===== src/rtl/fp16_mult_norm_round_if.sv =====
// Handshake and data bundle for the float16 post-multiply stage.
// Upstream side (significand multiplier) and downstream side (writeback)
// share one interface; the block itself uses the slave modport.
interface fp16_mult_norm_round_if;
    logic              in_valid;
    logic              in_ready;
    logic [21:0]       prod;
    logic              sign;
    logic signed [6:0] exp_sum;
    logic              in_zero;
    logic              in_inf;
    logic              in_nan;
    logic              out_valid;
    logic              out_ready;
    logic [15:0]       result;
    logic              overflow;
    logic              underflow;
    logic              inexact;

    // Producer of operands / consumer of results.
    modport master (
        output in_valid, prod, sign, exp_sum, in_zero, in_inf, in_nan, out_ready,
        input  in_ready, out_valid, result, overflow, underflow, inexact
    );

    // The normalize/round block.
    modport slave (
        input  in_valid, prod, sign, exp_sum, in_zero, in_inf, in_nan, out_ready,
        output in_ready, out_valid, result, overflow, underflow, inexact
    );
endinterface


===== src/rtl/fp16_mult_norm_round.sv =====
// Float16 multiplier post-processing: normalizes the 22-bit significand
// product, rounds to nearest-even, applies overflow / flush-to-zero and
// special-value handling, and packs a binary16 result.
// Two registered stages (normalize, round/pack) with valid/ready flow control.
module fp16_mult_norm_round #(
    parameter logic [15:0] QNAN = 16'h7E00
) (
    input  logic                  clk,
    input  logic                  rst,
    fp16_mult_norm_round_if.slave bus
);

    typedef enum logic [1:0] {
        CLS_NUM  = 2'd0,
        CLS_ZERO = 2'd1,
        CLS_INF  = 2'd2,
        CLS_NAN  = 2'd3
    } cls_e;

    // Rounds the normalized significand, resolves the exponent range and
    // special classes. Returns {result[15:0], overflow, underflow, inexact}.
    function automatic logic [18:0] round_pack(
        input logic              sgn,
        input logic [9:0]        mant,
        input logic              g,
        input logic              s,
        input logic signed [7:0] e,
        input cls_e              cls
    );
        logic              up;
        logic [10:0]       sum;
        logic [9:0]        m;
        logic signed [7:0] er;
        logic [18:0]       r;
        up  = g & (s | mant[0]);
        sum = {1'b0, mant} + {10'd0, up};
        // A carry out of the fraction means 1.111..1 rounded to 10.0: renormalize.
        if (sum[10]) begin
            m  = 10'd0;
            er = e + 8'sd1;
        end else begin
            m  = sum[9:0];
            er = e;
        end
        case (cls)
            CLS_NAN:  r = {QNAN, 3'b000};
            CLS_INF:  r = {sgn, 5'h1F, 10'h000, 3'b000};
            CLS_ZERO: r = {sgn, 15'h0000, 3'b000};
            default: begin
                if (er >= 8'sd31) begin
                    r = {sgn, 5'h1F, 10'h000, 3'b101};
                end else if (er <= 8'sd0) begin
                    r = {sgn, 15'h0000, 3'b011};
                end else begin
                    r = {sgn, er[4:0], m, 2'b00, g | s};
                end
            end
        endcase
        return r;
    endfunction

    logic s1_ready;
    logic s2_ready;

    // Stage 1 state
    logic              vld_p1_d, vld_p1_q;
    logic [9:0]        mant_p1_d, mant_p1_q;
    logic              g_p1_d, g_p1_q;
    logic              s_p1_d, s_p1_q;
    logic signed [7:0] e_p1_d, e_p1_q;
    logic              sign_p1_d, sign_p1_q;
    cls_e              cls_p1_d, cls_p1_q;

    // Stage 2 state
    logic        out_valid_d, out_valid_q;
    logic [15:0] result_d, result_q;
    logic        overflow_d, overflow_q;
    logic        underflow_d, underflow_q;
    logic        inexact_d, inexact_q;

    logic signed [7:0] exp_ext;
    logic [18:0]       packed_p2;

    assign s2_ready = !out_valid_q || bus.out_ready;
    assign s1_ready = !vld_p1_q || s2_ready;
    assign exp_ext  = {bus.exp_sum[6], bus.exp_sum};

    // Stage 1: select the leading-one position and split into mantissa, guard, sticky.
    always_comb begin
        vld_p1_d  = vld_p1_q;
        mant_p1_d = mant_p1_q;
        g_p1_d    = g_p1_q;
        s_p1_d    = s_p1_q;
        e_p1_d    = e_p1_q;
        sign_p1_d = sign_p1_q;
        cls_p1_d  = cls_p1_q;
        if (s1_ready) begin
            vld_p1_d = bus.in_valid;
        end
        if (s1_ready && bus.in_valid) begin
            sign_p1_d = bus.sign;
            if (bus.prod[21]) begin
                mant_p1_d = bus.prod[20:11];
                g_p1_d    = bus.prod[10];
                s_p1_d    = |bus.prod[9:0];
                e_p1_d    = exp_ext + 8'sd1;
            end else begin
                mant_p1_d = bus.prod[19:10];
                g_p1_d    = bus.prod[9];
                s_p1_d    = |bus.prod[8:0];
                e_p1_d    = exp_ext;
            end
            if (bus.in_nan || (bus.in_inf && bus.in_zero)) begin
                cls_p1_d = CLS_NAN;
            end else if (bus.in_inf) begin
                cls_p1_d = CLS_INF;
            end else if (bus.in_zero || (bus.prod[21:20] == 2'b00)) begin
                cls_p1_d = CLS_ZERO;
            end else begin
                cls_p1_d = CLS_NUM;
            end
        end
    end

    assign packed_p2 = round_pack(sign_p1_q, mant_p1_q, g_p1_q, s_p1_q, e_p1_q, cls_p1_q);

    // Stage 2: round, range-check and pack; hold while the consumer stalls.
    always_comb begin
        out_valid_d = out_valid_q;
        result_d    = result_q;
        overflow_d  = overflow_q;
        underflow_d = underflow_q;
        inexact_d   = inexact_q;
        if (s2_ready) begin
            out_valid_d = vld_p1_q;
        end
        if (s2_ready && vld_p1_q) begin
            result_d    = packed_p2[18:3];
            overflow_d  = packed_p2[2];
            underflow_d = packed_p2[1];
            inexact_d   = packed_p2[0];
        end
    end

    // Control and visible outputs: cleared by reset so in-flight beats are dropped.
    always_ff @(posedge clk or posedge rst) begin
        if (rst) begin
            vld_p1_q    <= 1'b0;
            out_valid_q <= 1'b0;
            result_q    <= 16'h0000;
            overflow_q  <= 1'b0;
            underflow_q <= 1'b0;
            inexact_q   <= 1'b0;
        end else begin
            vld_p1_q    <= vld_p1_d;
            out_valid_q <= out_valid_d;
            result_q    <= result_d;
            overflow_q  <= overflow_d;
            underflow_q <= underflow_d;
            inexact_q   <= inexact_d;
        end
    end

    // Stage 1 datapath: qualified by vld_p1_q, so no reset is needed.
    always_ff @(posedge clk) begin
        mant_p1_q <= mant_p1_d;
        g_p1_q    <= g_p1_d;
        s_p1_q    <= s_p1_d;
        e_p1_q    <= e_p1_d;
        sign_p1_q <= sign_p1_d;
        cls_p1_q  <= cls_p1_d;
    end

    assign bus.in_ready  = s1_ready;
    assign bus.out_valid = out_valid_q;
    assign bus.result    = result_q;
    assign bus.overflow  = overflow_q;
    assign bus.underflow = underflow_q;
    assign bus.inexact   = inexact_q;

endmodule


===== src/flat_wrapper.sv =====
// flat-port wrapper written by rule: the top's interface ports become plain ports
module fp16_mult_norm_round_flat 
#(
    parameter logic [15:0] QNAN = 16'h7E00
)
  (clk, rst, bus_in_valid, bus_prod, bus_sign, bus_exp_sum, bus_in_zero, bus_in_inf, bus_in_nan, bus_out_ready, bus_in_ready, bus_out_valid, bus_result, bus_overflow, bus_underflow, bus_inexact);
  fp16_mult_norm_round_if bus_i ();
  input  logic clk;
  input  logic rst;
  input wire logic [$bits(bus_i.in_valid)-1:0] bus_in_valid;
  input wire logic [$bits(bus_i.prod)-1:0] bus_prod;
  input wire logic [$bits(bus_i.sign)-1:0] bus_sign;
  input wire logic [$bits(bus_i.exp_sum)-1:0] bus_exp_sum;
  input wire logic [$bits(bus_i.in_zero)-1:0] bus_in_zero;
  input wire logic [$bits(bus_i.in_inf)-1:0] bus_in_inf;
  input wire logic [$bits(bus_i.in_nan)-1:0] bus_in_nan;
  input wire logic [$bits(bus_i.out_ready)-1:0] bus_out_ready;
  output wire logic [$bits(bus_i.in_ready)-1:0] bus_in_ready;
  output wire logic [$bits(bus_i.out_valid)-1:0] bus_out_valid;
  output wire logic [$bits(bus_i.result)-1:0] bus_result;
  output wire logic [$bits(bus_i.overflow)-1:0] bus_overflow;
  output wire logic [$bits(bus_i.underflow)-1:0] bus_underflow;
  output wire logic [$bits(bus_i.inexact)-1:0] bus_inexact;
  assign bus_i.in_valid = bus_in_valid;
  assign bus_i.prod = bus_prod;
  assign bus_i.sign = bus_sign;
  assign bus_i.exp_sum = bus_exp_sum;
  assign bus_i.in_zero = bus_in_zero;
  assign bus_i.in_inf = bus_in_inf;
  assign bus_i.in_nan = bus_in_nan;
  assign bus_i.out_ready = bus_out_ready;
  assign bus_in_ready = bus_i.in_ready;
  assign bus_out_valid = bus_i.out_valid;
  assign bus_result = bus_i.result;
  assign bus_overflow = bus_i.overflow;
  assign bus_underflow = bus_i.underflow;
  assign bus_inexact = bus_i.inexact;
  fp16_mult_norm_round #(.QNAN(QNAN)) u_core (.clk(clk), .rst(rst), .bus(bus_i));
endmodule

===== config.mk =====
export PLATFORM = asap7
export DESIGN_NAME = fp16_mult_norm_round_flat
export DESIGN_NICKNAME = d
export VERILOG_FILES = /design/src/rtl/fp16_mult_norm_round_if.sv /design/src/rtl/fp16_mult_norm_round.sv /design/src/flat_wrapper.sv
export SDC_FILE = /design/constraint.sdc
export NUM_CORES = 1
export LEC_CHECK = 0
export BUFFER_PORTS_ARGS = -buffer_cell BUFx4_ASAP7_75t_R
export CAP_MARGIN = 20
export CORE_MARGIN = 1
export CORE_UTILIZATION = 40
export CORNER = TC
export DETAILED_ROUTE_END_ITERATION = 16
export SLEW_MARGIN = 20
export SYNTH_ARGS = -nofsm -noshare
export SYNTH_HDL_FRONTEND = slang
export SYNTH_SLANG_ARGS = --single-unit

===== constraint.sdc =====
# times in ps, capacitances in fF
create_clock -name clk -period 540 [get_ports clk]
set_input_delay 27 -clock clk [delete_from_list [all_inputs] [get_ports clk]]
set_output_delay 27 -clock clk [all_outputs]
set_load 2 [all_outputs]

==> results.py, run 1 <==
metrics = {
    "yosys": {
        "syn_avg_cell_area_um2": 0.137,
        "yosys_warnings": 1,
        "netlist_area_um2": 35.5,
        "ys_types": 33,
        "ys_ff_latch": 44,
        "yosysTopAreaCell": "DFFASRHQNx1",
        "synth_area_leaders": "DFFASRHQNx1, DFFHQNx1, NAND2x1",
        "synth_top_cell_area_share": 0.224,
        "synth_cells": 260,
        "synth-seq-area-share": 0.413,
    },
    "drt": {
        "first_iter_violations": 36,
        "ant_nets": 0,
        "drt_wl_total_um": 632,
        "viasPerCell": 5.98,
        "drc": 0,
        "dr.pass1.iters": 3,
        "detail_route.wl_per_cell_um": 1.56,
        "vias": 2417,
    },
    "worst_setup_path": {
        "crit_end": "u_core.bus.result[8]$_DFFE_PP0P_",
        "slowest_delay_ps": 79,
        "cp_data_arrival_time_ps": 518,
        "r2r_end": "u_core.bus.result[8]$_DFFE_PP0P_",
        "r2r_start": "u_core.g_p1_q$_DFFE_PP_",
        "crit_required_ps": 574,
        "crit_start": "u_core.g_p1_q$_DFFE_PP_",
        "cp-end-kind": "flop",
        "critPathLaunchType": "flop",
        "cp_max_fo": 8,
        "path_class": "flop to flop",
        "rr_worst_depth": 7,
        "cp_slowest_cell": "DFFHQNx1",
        "rrSetupSlack_ps": 56,
        "crit_chain": "OR5x1, OR5x1, OR4x1, OR3x2, AO22x2, OR4x1, OAI22x1",
    },
    "clocking": {
        "cts_tree": "built",
        "insertion_delay_ps": 55,
        "htree_levels": 2,
        "clk_pin_slew_ps": 40,
        "cts-buffers-inserted": 5,
        "clock_path_buffers": 2,
        "root_buffer": "BUFx2",
        "postCtsSetupBuffers": 0,
        "clock_sinks": 44,
    },
    "global_route": {
        "grt_usage": 0.0611,
        "grt_overflow": 0,
        "grt_pass1_wl_mm": 1.08,
        "grt_max_degree": 25,
        "grt_pass1_vias": 2286,
    },
    "hold_path": {
        "hold_path.class": "input port to flop",
    },
    "cells_and_area": {
        "final_core_util": 0.512,
        "areaGrowthSynthToFinish_pct": 24.3,
        "drive_gt1_frac": 0.360,
        "fillCellCount": 500,
        "final_cell_mix": "BUFx4, INVx1, DFFHQNx1",
        "nets": 372,
        "final_common_cell": "BUFx4",
        "antennaDiodeCount": 0,
    },
    "die": {
        "ios": 58,
        "rows": 34,
        "die_x_um": 11.4,
        "dieArea_um2": 131,
        "die_y_um": 11.4,
        "coreArea_um2": 86.3,
        "start_util": 0.412,
    },
    "pwr": {
        "powerDensity_mw_per_mm2": 5150,
        "ir_drop_mv": 1.44,
        "fin_total_pwr_mw": 0.227,
        "p_leak_nw": 34.3,
    },
    "placement": {
        "dpl.hpwl_um": 521,
        "io_buffers": 57,
        "globalplace.congestion": 0.572,
        "post-place-ws_ps": 65.5,
    },
    "timing": {
        "fin_worst_skew_ps": 5.63,
        "slew_headroom": 0.463,
        "hold_viol": 0,
        "timing.fmax_mhz": 2070,
        "drv_slew": 0,
        "setup-tns-final_ps": 0,
        "layout_setup_ws_ps": 56.2,
        "hold_slack_ps": 5.96,
        "period_needed_ps": 484,
        "layout_worst_path_cycle_share": 0.896,
        "setup_violations": 0,
        "rsz0062_at_grt": "false",
        "tightest_slew_ps": 172,
    },
    "flow_run": {
        "drv_cap": 0,
    },
    "status": {
        "outcome": "finished, final reports clean",
    },
}
[worst max-delay path, delay by kind of cell, from the launching register on]
family / cells / cell delay, ps
flops: 1 / 79
compound gates: 2 / 59
simple gates: 5 / 323
[through the flow]
step           area [um^2]  instances
5_1_grt               44.2        404
2_1_floorplan         36.4        280
3_5_place_dp          43.3        393
3_3_place_gp          43.3        393
4_1_cts               44.2        404
6_report              44.2        404
[metal layers]
layer	routed length, um	global-route usage	vias up
M1	-	-	1021
M2	279	0.145	1263
M3	275	0.110	110
M4	54	0.0268	23
M5	22	0.0208	0
M6	0	0	0
M7	0	0	-
[cells by family (layout without fill, tap and decap cells)]
group           count (synthesis)  in the layout  share of synthesized area
buf+inv                        55            111                     0.0808
flops                          44             44                      0.413
xor+xnor                       13             13                     0.0587
simple gates                   75             75                      0.195
compound gates                 72             72                      0.252
other cells                     1             21                    0.00123
[sequential cells by signal (all words and copies together) (netlist names), 2 cells and up]
| signal | count |
|---|---|
| u_core.mant_p1_q | 10 |
| u_core.e_p1_q | 8 |
| u_core.bus.result | 16 |
| u_core.cls_p1_q | 2 |
[what timing repair did]
item	CTS	global route
hold buffers	3	0
hold endpoints to repair	2	0
resized for setup	0	0
[worst min-delay path by stage]
stage / start / endpoint / cells after the start
floorplan: bus_out_ready / u_core.bus.out_valid$_DFFE_PP0P_ / 1
global placement: bus_out_ready / u_core.bus.out_valid$_DFFE_PP0P_ / 2
detailed placement: bus_out_ready / u_core.bus.out_valid$_DFFE_PP0P_ / 2
CTS: bus_sign / u_core.sign_p1_q$_DFFE_PP_ / 3
global route: bus_exp_sum[6] / u_core.e_p1_q[7]$_DFFE_PP_ / 3
finish: bus_sign / u_core.sign_p1_q$_DFFE_PP_ / 3
[report_power, final]
| group | switching [mW] | internal, mW | leakage [nW] |
|---|---|---|---|
| combinational | 0.0307 | 0.0363 | 24.9 |
| clock | 0.0298 | 0.0183 | 0.750 |
| sequential | 0.0147 | 0.0976 | 8.64 |
[cell type report]
| cell class | instances | area, um^2 | area share |
|---|---|---|---|
| flip-flops and latches | 44 | 14.7 | 0.332 |
| inverters | 42 | 1.84 | 0.0416 |
| clock inverters | 2 | 0.117 | 0.00264 |
| repair buffers | 61 | 6.12 | 0.139 |
| multi-input cells | 160 | 17.9 | 0.406 |
| clock buffers | 6 | 0.569 | 0.0129 |
| well taps | 68 | 1.98 | 0.0449 |
| tie cells | 21 | 0.919 | 0.0208 |
[Yosys cell counts (all sizes together)]
| cell type | number |
|---|---|
| DFFHQN | 23 |
| NAND2 | 22 |
| OR4 | 12 |
| OAI21 | 5 |
| AO211 | 1 |
| AO32 | 1 |
| BUF | 13 |
| AO21 | 3 |
| NOR2 | 5 |
| XOR2 | 4 |
| AOI21 | 14 |
| INV | 42 |
| OAI22 | 12 |
| OR5 | 4 |
| OA21 | 14 |
| TIEHI | 1 |
| AND3 | 6 |
| OA22 | 1 |
| AOI211 | 1 |
| AND4 | 2 |
| XNOR2 | 9 |
| DFFASRHQN | 21 |
| OA211 | 10 |
| OR2 | 5 |
| OR3 | 11 |
| AO22 | 2 |
| AOI22 | 8 |
| AND5 | 1 |
| AND2 | 7 |
(Power assumes the default switching activity.)
==> run 2: changes to the inputs <==
--- a/config.mk
+++ b/config.mk
@@ -9,5 +9,5 @@
 export CAP_MARGIN = 20
 export CORE_MARGIN = 1
-export CORE_UTILIZATION = 40
+export CORE_UTILIZATION = 25
 export CORNER = TC
 export DETAILED_ROUTE_END_ITERATION = 16
==> constraint.sdc (replaced) <==
# times in ps, capacitances in fF
create_clock -name clk -period 540 [get_ports clk]
set_input_delay 27 -clock clk [delete_from_list [all_inputs] [get_ports clk]]
set_output_delay 27 -clock clk [all_outputs]
set_load 5 [all_outputs]
==> run 2 against run 1 <==
Net effect:
- critical endpoint unchanged
- final cell count up 4.5%
- design area grew 1.3%
- clock power up 5.6%
- clock-buffer cell count rose by 1
- die area is 48% higher
- hold slack gained 2.8 ps
- first-iteration DRC count grew 25%
==> results.py, run 2 (synthesized netlist as in run 1, its figures left out) <==
metrics = {
    "status": {
        "outcome": "finished, final reports clean",
    },
    "timing": {
        "period_needed_ps": 480,
        "drv_slew": 0,
        "hold_viol": 0,
        "setup-tns-final_ps": 0,
        "slew_headroom": 0.471,
        "rsz0062_at_grt": "false",
        "tightest_slew_ps": 169,
        "layout_worst_path_cycle_share": 0.889,
        "setup_violations": 0,
        "timing.fmax_mhz": 2080,
        "fin_worst_skew_ps": 3.51,
    },
    "cells_and_area": {
        "largest_register_ffs": 16,
        "finalInstanceArea_um2": 44.7,
        "final_common_cell": "BUFx4",
        "areaGrowthSynthToFinish_pct": 25.9,
        "nets": 372,
        "final_cells": 422,
        "drive_gt1_frac": 0.360,
        "fillCellCount": 671,
        "antennaDiodeCount": 0,
        "final_cell_mix": "BUFx4, INVx1, DFFHQNx1",
    },
    "pwr": {
        "p_leak_nw": 34.4,
        "powerDensity_mw_per_mm2": 5270,
        "ir_drop_mv": 1.17,
    },
    "clocking": {
        "htree_levels": 2,
        "cts-buffers-inserted": 5,
        "clock_path_buffers": 2,
        "clk_pin_slew_ps": 24,
        "clock_sinks": 44,
        "insertion_delay_ps": 56,
        "postCtsSetupBuffers": 0,
        "root_buffer": "BUFx4",
        "cts_tree": "built",
    },
    "drt": {
        "first_iter_violations": 45,
        "drt_wl_total_um": 689,
        "detail_route.wl_per_cell_um": 1.63,
        "wl_m3_um": 286,
        "viasPerCell": 5.82,
        "vias": 2457,
        "dr.pass1.iters": 4,
        "m4_length_um": 61,
        "drc": 0,
        "ant_nets": 0,
        "wl_m2_um": 322,
    },
    "placement": {
        "place_area_um2": 43.8,
        "dp_cells": 411,
        "io_buffers": 57,
        "globalplace.congestion": 0.558,
        "dpl.hpwl_um": 579,
    },
    "global_route": {
        "grt_max_degree": 25,
        "grt_overflow": 0,
        "grt_pass1_wl_mm": 1.12,
        "grt_pass1_vias": 2338,
        "grt_usage": 0.0444,
    },
    "worst_setup_path": {
        "rr_worst_depth": 7,
        "crit_chain": "OR5x1, OR5x1, OR4x1, OR3x2, AO22x2, OR4x1, OAI22x1",
        "cp_max_fo": 8,
        "path_class": "flop to flop",
        "r2r_end": "u_core.bus.result[8]$_DFFE_PP0P_",
        "cp-end-kind": "flop",
        "rrSetupSlack_ps": 60,
        "crit_required_ps": 575,
        "r2r_start": "u_core.g_p1_q$_DFFE_PP_",
        "critPathLaunchType": "flop",
        "cp_slowest_cell": "DFFHQNx1",
        "slowest_delay_ps": 76,
        "cp_data_arrival_time_ps": 515,
    },
    "hold_path": {
        "hold_path.class": "input port to flop",
        "hold_start": "bus_sign",
        "min_to": "u_core.sign_p1_q$_DFFE_PP_",
        "min_path_cells": 3,
    },
    "die": {
        "rows": 43,
        "start_util": 0.258,
        "die_y_um": 13.9,
        "coreArea_um2": 138,
        "dieArea_um2": 194,
        "ios": 58,
        "die_x_um": 13.9,
    },
    "flow_run": {
        "drv_cap": 0,
    },
}
==> run 2: changes by cell type in the layout (fill, tap and decap cells not counted) <==
| cell | before | now |
|---|---|---|
| BUFx10 | 1 | 0 |
| BUFx2 | 8 | 4 |
| BUFx4 | 57 | 62 |
| INVx3 | 1 | 0 |
| BUFx4f | 0 | 1 |
==> run 2: metrics by stage <==
stage          power [mW]  utilization  hold WS, ps  worst slack (ps)
2_1_floorplan       0.169            -         23.8              96.4
6_report            0.236        0.324         8.77              60.1
3_5_place_dp        0.189        0.317         48.4              66.9
5_1_grt             0.246        0.324         5.70              50.4
4_1_cts             0.238        0.324        0.400              60.4
3_3_place_gp        0.188        0.317         48.7              71.8
==> run 2: what timing repair did <==
action,CTS,global route
hold endpoints to repair,2,1
hold buffers,2,1
gates resized for setup,0,0
endpoints found under the setup margin,0,0
==> run 2: routing by layer <==
metal / track usage / share of wire / vias up
M6: 0 / 0 / 0
M3: 0.0717 / 0.42 / 112
M2: 0.115 / 0.47 / 1303
M1: - / - / 1021
M7: 0 / 0 / -
M4: 0.0191 / 0.089 / 21
M5: 0.0148 / 0.028 / 0
==> run 2: worst max path at each step <==
stage / from / endpoint / cells after the start
2_1_floorplan: u_core.g_p1_q$_DFFE_PP_ / u_core.bus.result[8]$_DFFE_PP0P_ / 9
3_3_place_gp: u_core.g_p1_q$_DFFE_PP_ / u_core.bus.result[8]$_DFFE_PP0P_ / 7
3_5_place_dp: u_core.g_p1_q$_DFFE_PP_ / u_core.bus.result[8]$_DFFE_PP0P_ / 7
4_1_cts: u_core.g_p1_q$_DFFE_PP_ / u_core.bus.result[8]$_DFFE_PP0P_ / 7
5_1_grt: u_core.g_p1_q$_DFFE_PP_ / u_core.bus.result[8]$_DFFE_PP0P_ / 7
6_report: u_core.g_p1_q$_DFFE_PP_ / u_core.bus.result[8]$_DFFE_PP0P_ / 7
==> run 2: worst max-delay path: cells and delay by family, from the launching register on <==
family	cells	cell delay, ps
simple gates	5	321
flops	1	76
compound gates	2	59
==> run 2: area by class of cell <==
class                   count  area [um^2]  share of cell area
multi-input cells         160         17.9               0.401
flip-flops and latches     44         14.7               0.328
repair buffers             61         6.12               0.137
well taps                  86         2.51              0.0560
inverters                  42         1.84              0.0411
tie cells                  21        0.919              0.0205
clock buffers               7        0.700              0.0156
clock inverters             1       0.0437            0.000978
==> run 2: power by group <==
group / internal [mW] / switching (mW) / leakage, nW
Combinational: 0.0364 / 0.0359 / 24.9
Clock: 0.0223 / 0.0286 / 0.827
Sequential: 0.0980 / 0.0147 / 8.64
==> run 3: changes to the inputs <==
Settings changed: CELL_PAD_IN_SITES_DETAIL_PLACEMENT from default to 2, CELL_PAD_IN_SITES_GLOBAL_PLACEMENT from default to 2, CORE_ASPECT_RATIO from default to 1.4, PLACE_DENSITY_LB_ADDON from default to 0.1.
==> run 3 against run 2 <==
Net effect:
- combinational power up 0.6%
- global-route usage up 0.60 points
- critical path type unchanged
- critical path depth unchanged
- worst setup slack worse by 1.4 ps
- sequential cell count unchanged
- routed wire length up 12%
- sequential share of layout area down 0.33 points
- clock power up 2%
==> results.py, run 3 (synthesized netlist as in run 1, its figures left out) <==
metrics = {
    "drt": {
        "wl_m2_um": 316,
        "drc": 0,
        "vias": 2448,
        "detail_route.wl_per_cell_um": 1.77,
        "viasPerCell": 5.59,
        "m4_length_um": 56,
        "wl_m3_um": 375,
        "drt_wl_total_um": 775,
        "ant_nets": 0,
        "first_iter_violations": 30,
        "dr.pass1.iters": 2,
    },
    "global_route": {
        "grt_usage": 0.0504,
        "grt_pass1_vias": 2527,
        "grt_overflow": 0,
        "grt_pass1_wl_mm": 1.26,
        "grt_max_degree": 25,
    },
    "pwr": {
        "fin_total_pwr_mw": 0.237,
        "p_switching_mw": 0.0817,
        "clkPwrFrac": 0.219,
        "combPwrFrac": 0.306,
        "ir_drop_mv": 1.36,
        "sequentialPowerShare": 0.475,
        "internal-power_mw": 0.156,
        "swShare": 0.344,
        "p_leak_nw": 34.4,
        "powerDensity_mw_per_mm2": 5250,
    },
    "cells_and_area": {
        "final_common_cell": "BUFx4",
        "final_cells": 438,
        "finalInstanceArea_um2": 45.2,
        "final_cell_mix": "BUFx4, INVx1, DFFHQNx1",
        "drive_gt1_frac": 0.363,
        "nets": 372,
        "antennaDiodeCount": 0,
        "final_core_util": 0.327,
        "areaGrowthSynthToFinish_pct": 27.2,
        "largest_register_ffs": 16,
    },
    "clocking": {
        "root_buffer": "BUFx4",
        "clk_pin_slew_ps": 25,
        "htree_levels": 2,
        "insertion_delay_ps": 57,
        "cts_tree": "built",
        "clock_path_buffers": 2,
        "cts_resized": 0,
        "cts-buffers-inserted": 5,
        "clock_sinks": 44,
    },
    "timing": {
        "layout_setup_ws_ps": 58.7,
        "layout_worst_path_cycle_share": 0.891,
        "period_needed_ps": 481,
        "setup_violations": 0,
        "timing.fmax_mhz": 2080,
        "hold_slack_ps": 8.50,
        "rsz0062_at_grt": "false",
        "slew_headroom": 0.452,
        "tightest_slew_ps": 175,
        "setup-tns-final_ps": 0,
        "drv_slew": 0,
        "fin_worst_skew_ps": 3.19,
        "hold_viol": 0,
    },
    "worst_setup_path": {
        "crit_start": "u_core.g_p1_q$_DFFE_PP_",
        "cp_data_arrival_time_ps": 519,
        "critPathLaunchType": "flop",
        "cp_max_fo": 8,
        "rrSetupSlack_ps": 59,
        "r2r_start": "u_core.g_p1_q$_DFFE_PP_",
        "cp-end-kind": "flop",
        "crit_required_ps": 578,
        "path_class": "flop to flop",
    },
    "hold_path": {
        "hold_path.class": "input port to flop",
        "hold_start": "bus_sign",
    },
    "placement": {
        "io_buffers": 57,
        "dp_cells": 427,
        "post-place-ws_ps": 63.3,
        "place_area_um2": 44.3,
        "globalplace.congestion": 0.527,
        "dpl.hpwl_um": 656,
    },
    "die": {
        "dieArea_um2": 194,
        "coreArea_um2": 138,
        "die_x_um": 12.1,
        "ios": 58,
        "start_util": 0.257,
        "rows": 51,
        "die_y_um": 16.1,
    },
    "status": {
        "outcome": "finished, final reports clean",
    },
    "flow_run": {
        "drv_cap": 0,
    },
}
==> run 3: power groups by stage <==
stage	logic [mW]	registers, mW	clock network [mW]
floorplan	0.0572	0.112	0
global placement	0.0731	0.116	0
detailed placement	0.0734	0.116	0
CTS	0.0738	0.113	0.0537
global route	0.0768	0.114	0.0564
finish	0.0727	0.113	0.0519
==> run 3: layer usage <==
layer	track usage	vias to the layer above	share of wire
M1	-	1021	-
M6	0	0	0
M5	0.0189	0	0.035
M4	0.0206	24	0.072
M3	0.101	84	0.48
M2	0.105	1319	0.41
M7	0	-	0
==> run 3: what timing repair did <==
action / 4_1_cts / 5_1_grt
endpoints found under the hold margin: 2 / 0
setup buffers: 0 / 0
hold buffers: 3 / 0
==> run 3: final timing paths <==
check,cells after the start,to
max,7,u_core.bus.result[8]$_DFFE_PP0P_
min,3,u_core.sign_p1_q$_DFFE_PP_
max reg2reg,7,u_core.bus.result[8]$_DFFE_PP0P_
min reg2reg,1,u_core.bus.underflow$_DFFE_PP0P_
max in group asynchronous,2,u_core.bus.result[14]$_DFFE_PP0P_
min in group asynchronous,2,u_core.bus.result[8]$_DFFE_PP0P_
==> run 3: area by class of cell <==
| type | count | area, um^2 |
|---|---|---|
| Fill cell | 775 | 93.1 |
| Multi-Input combinational cell | 160 | 17.9 |
| Sequential cell | 44 | 14.7 |
| Timing Repair Buffer | 61 | 6.12 |
| Tap cell | 102 | 2.97 |
| Inverter | 42 | 1.84 |
| Tie cell | 21 | 0.919 |
| Clock buffer | 7 | 0.656 |
| Clock inverter | 1 | 0.0729 |
==> run 3: worst max-delay path: stages (launching register included) <==
cell      delay, ps
DFFHQNx1         76
OR5x1            69
OR5x1            74
OR4x1            60
OR3x2            49
AO22x2           32
OR4x1            70
OAI22x1          28
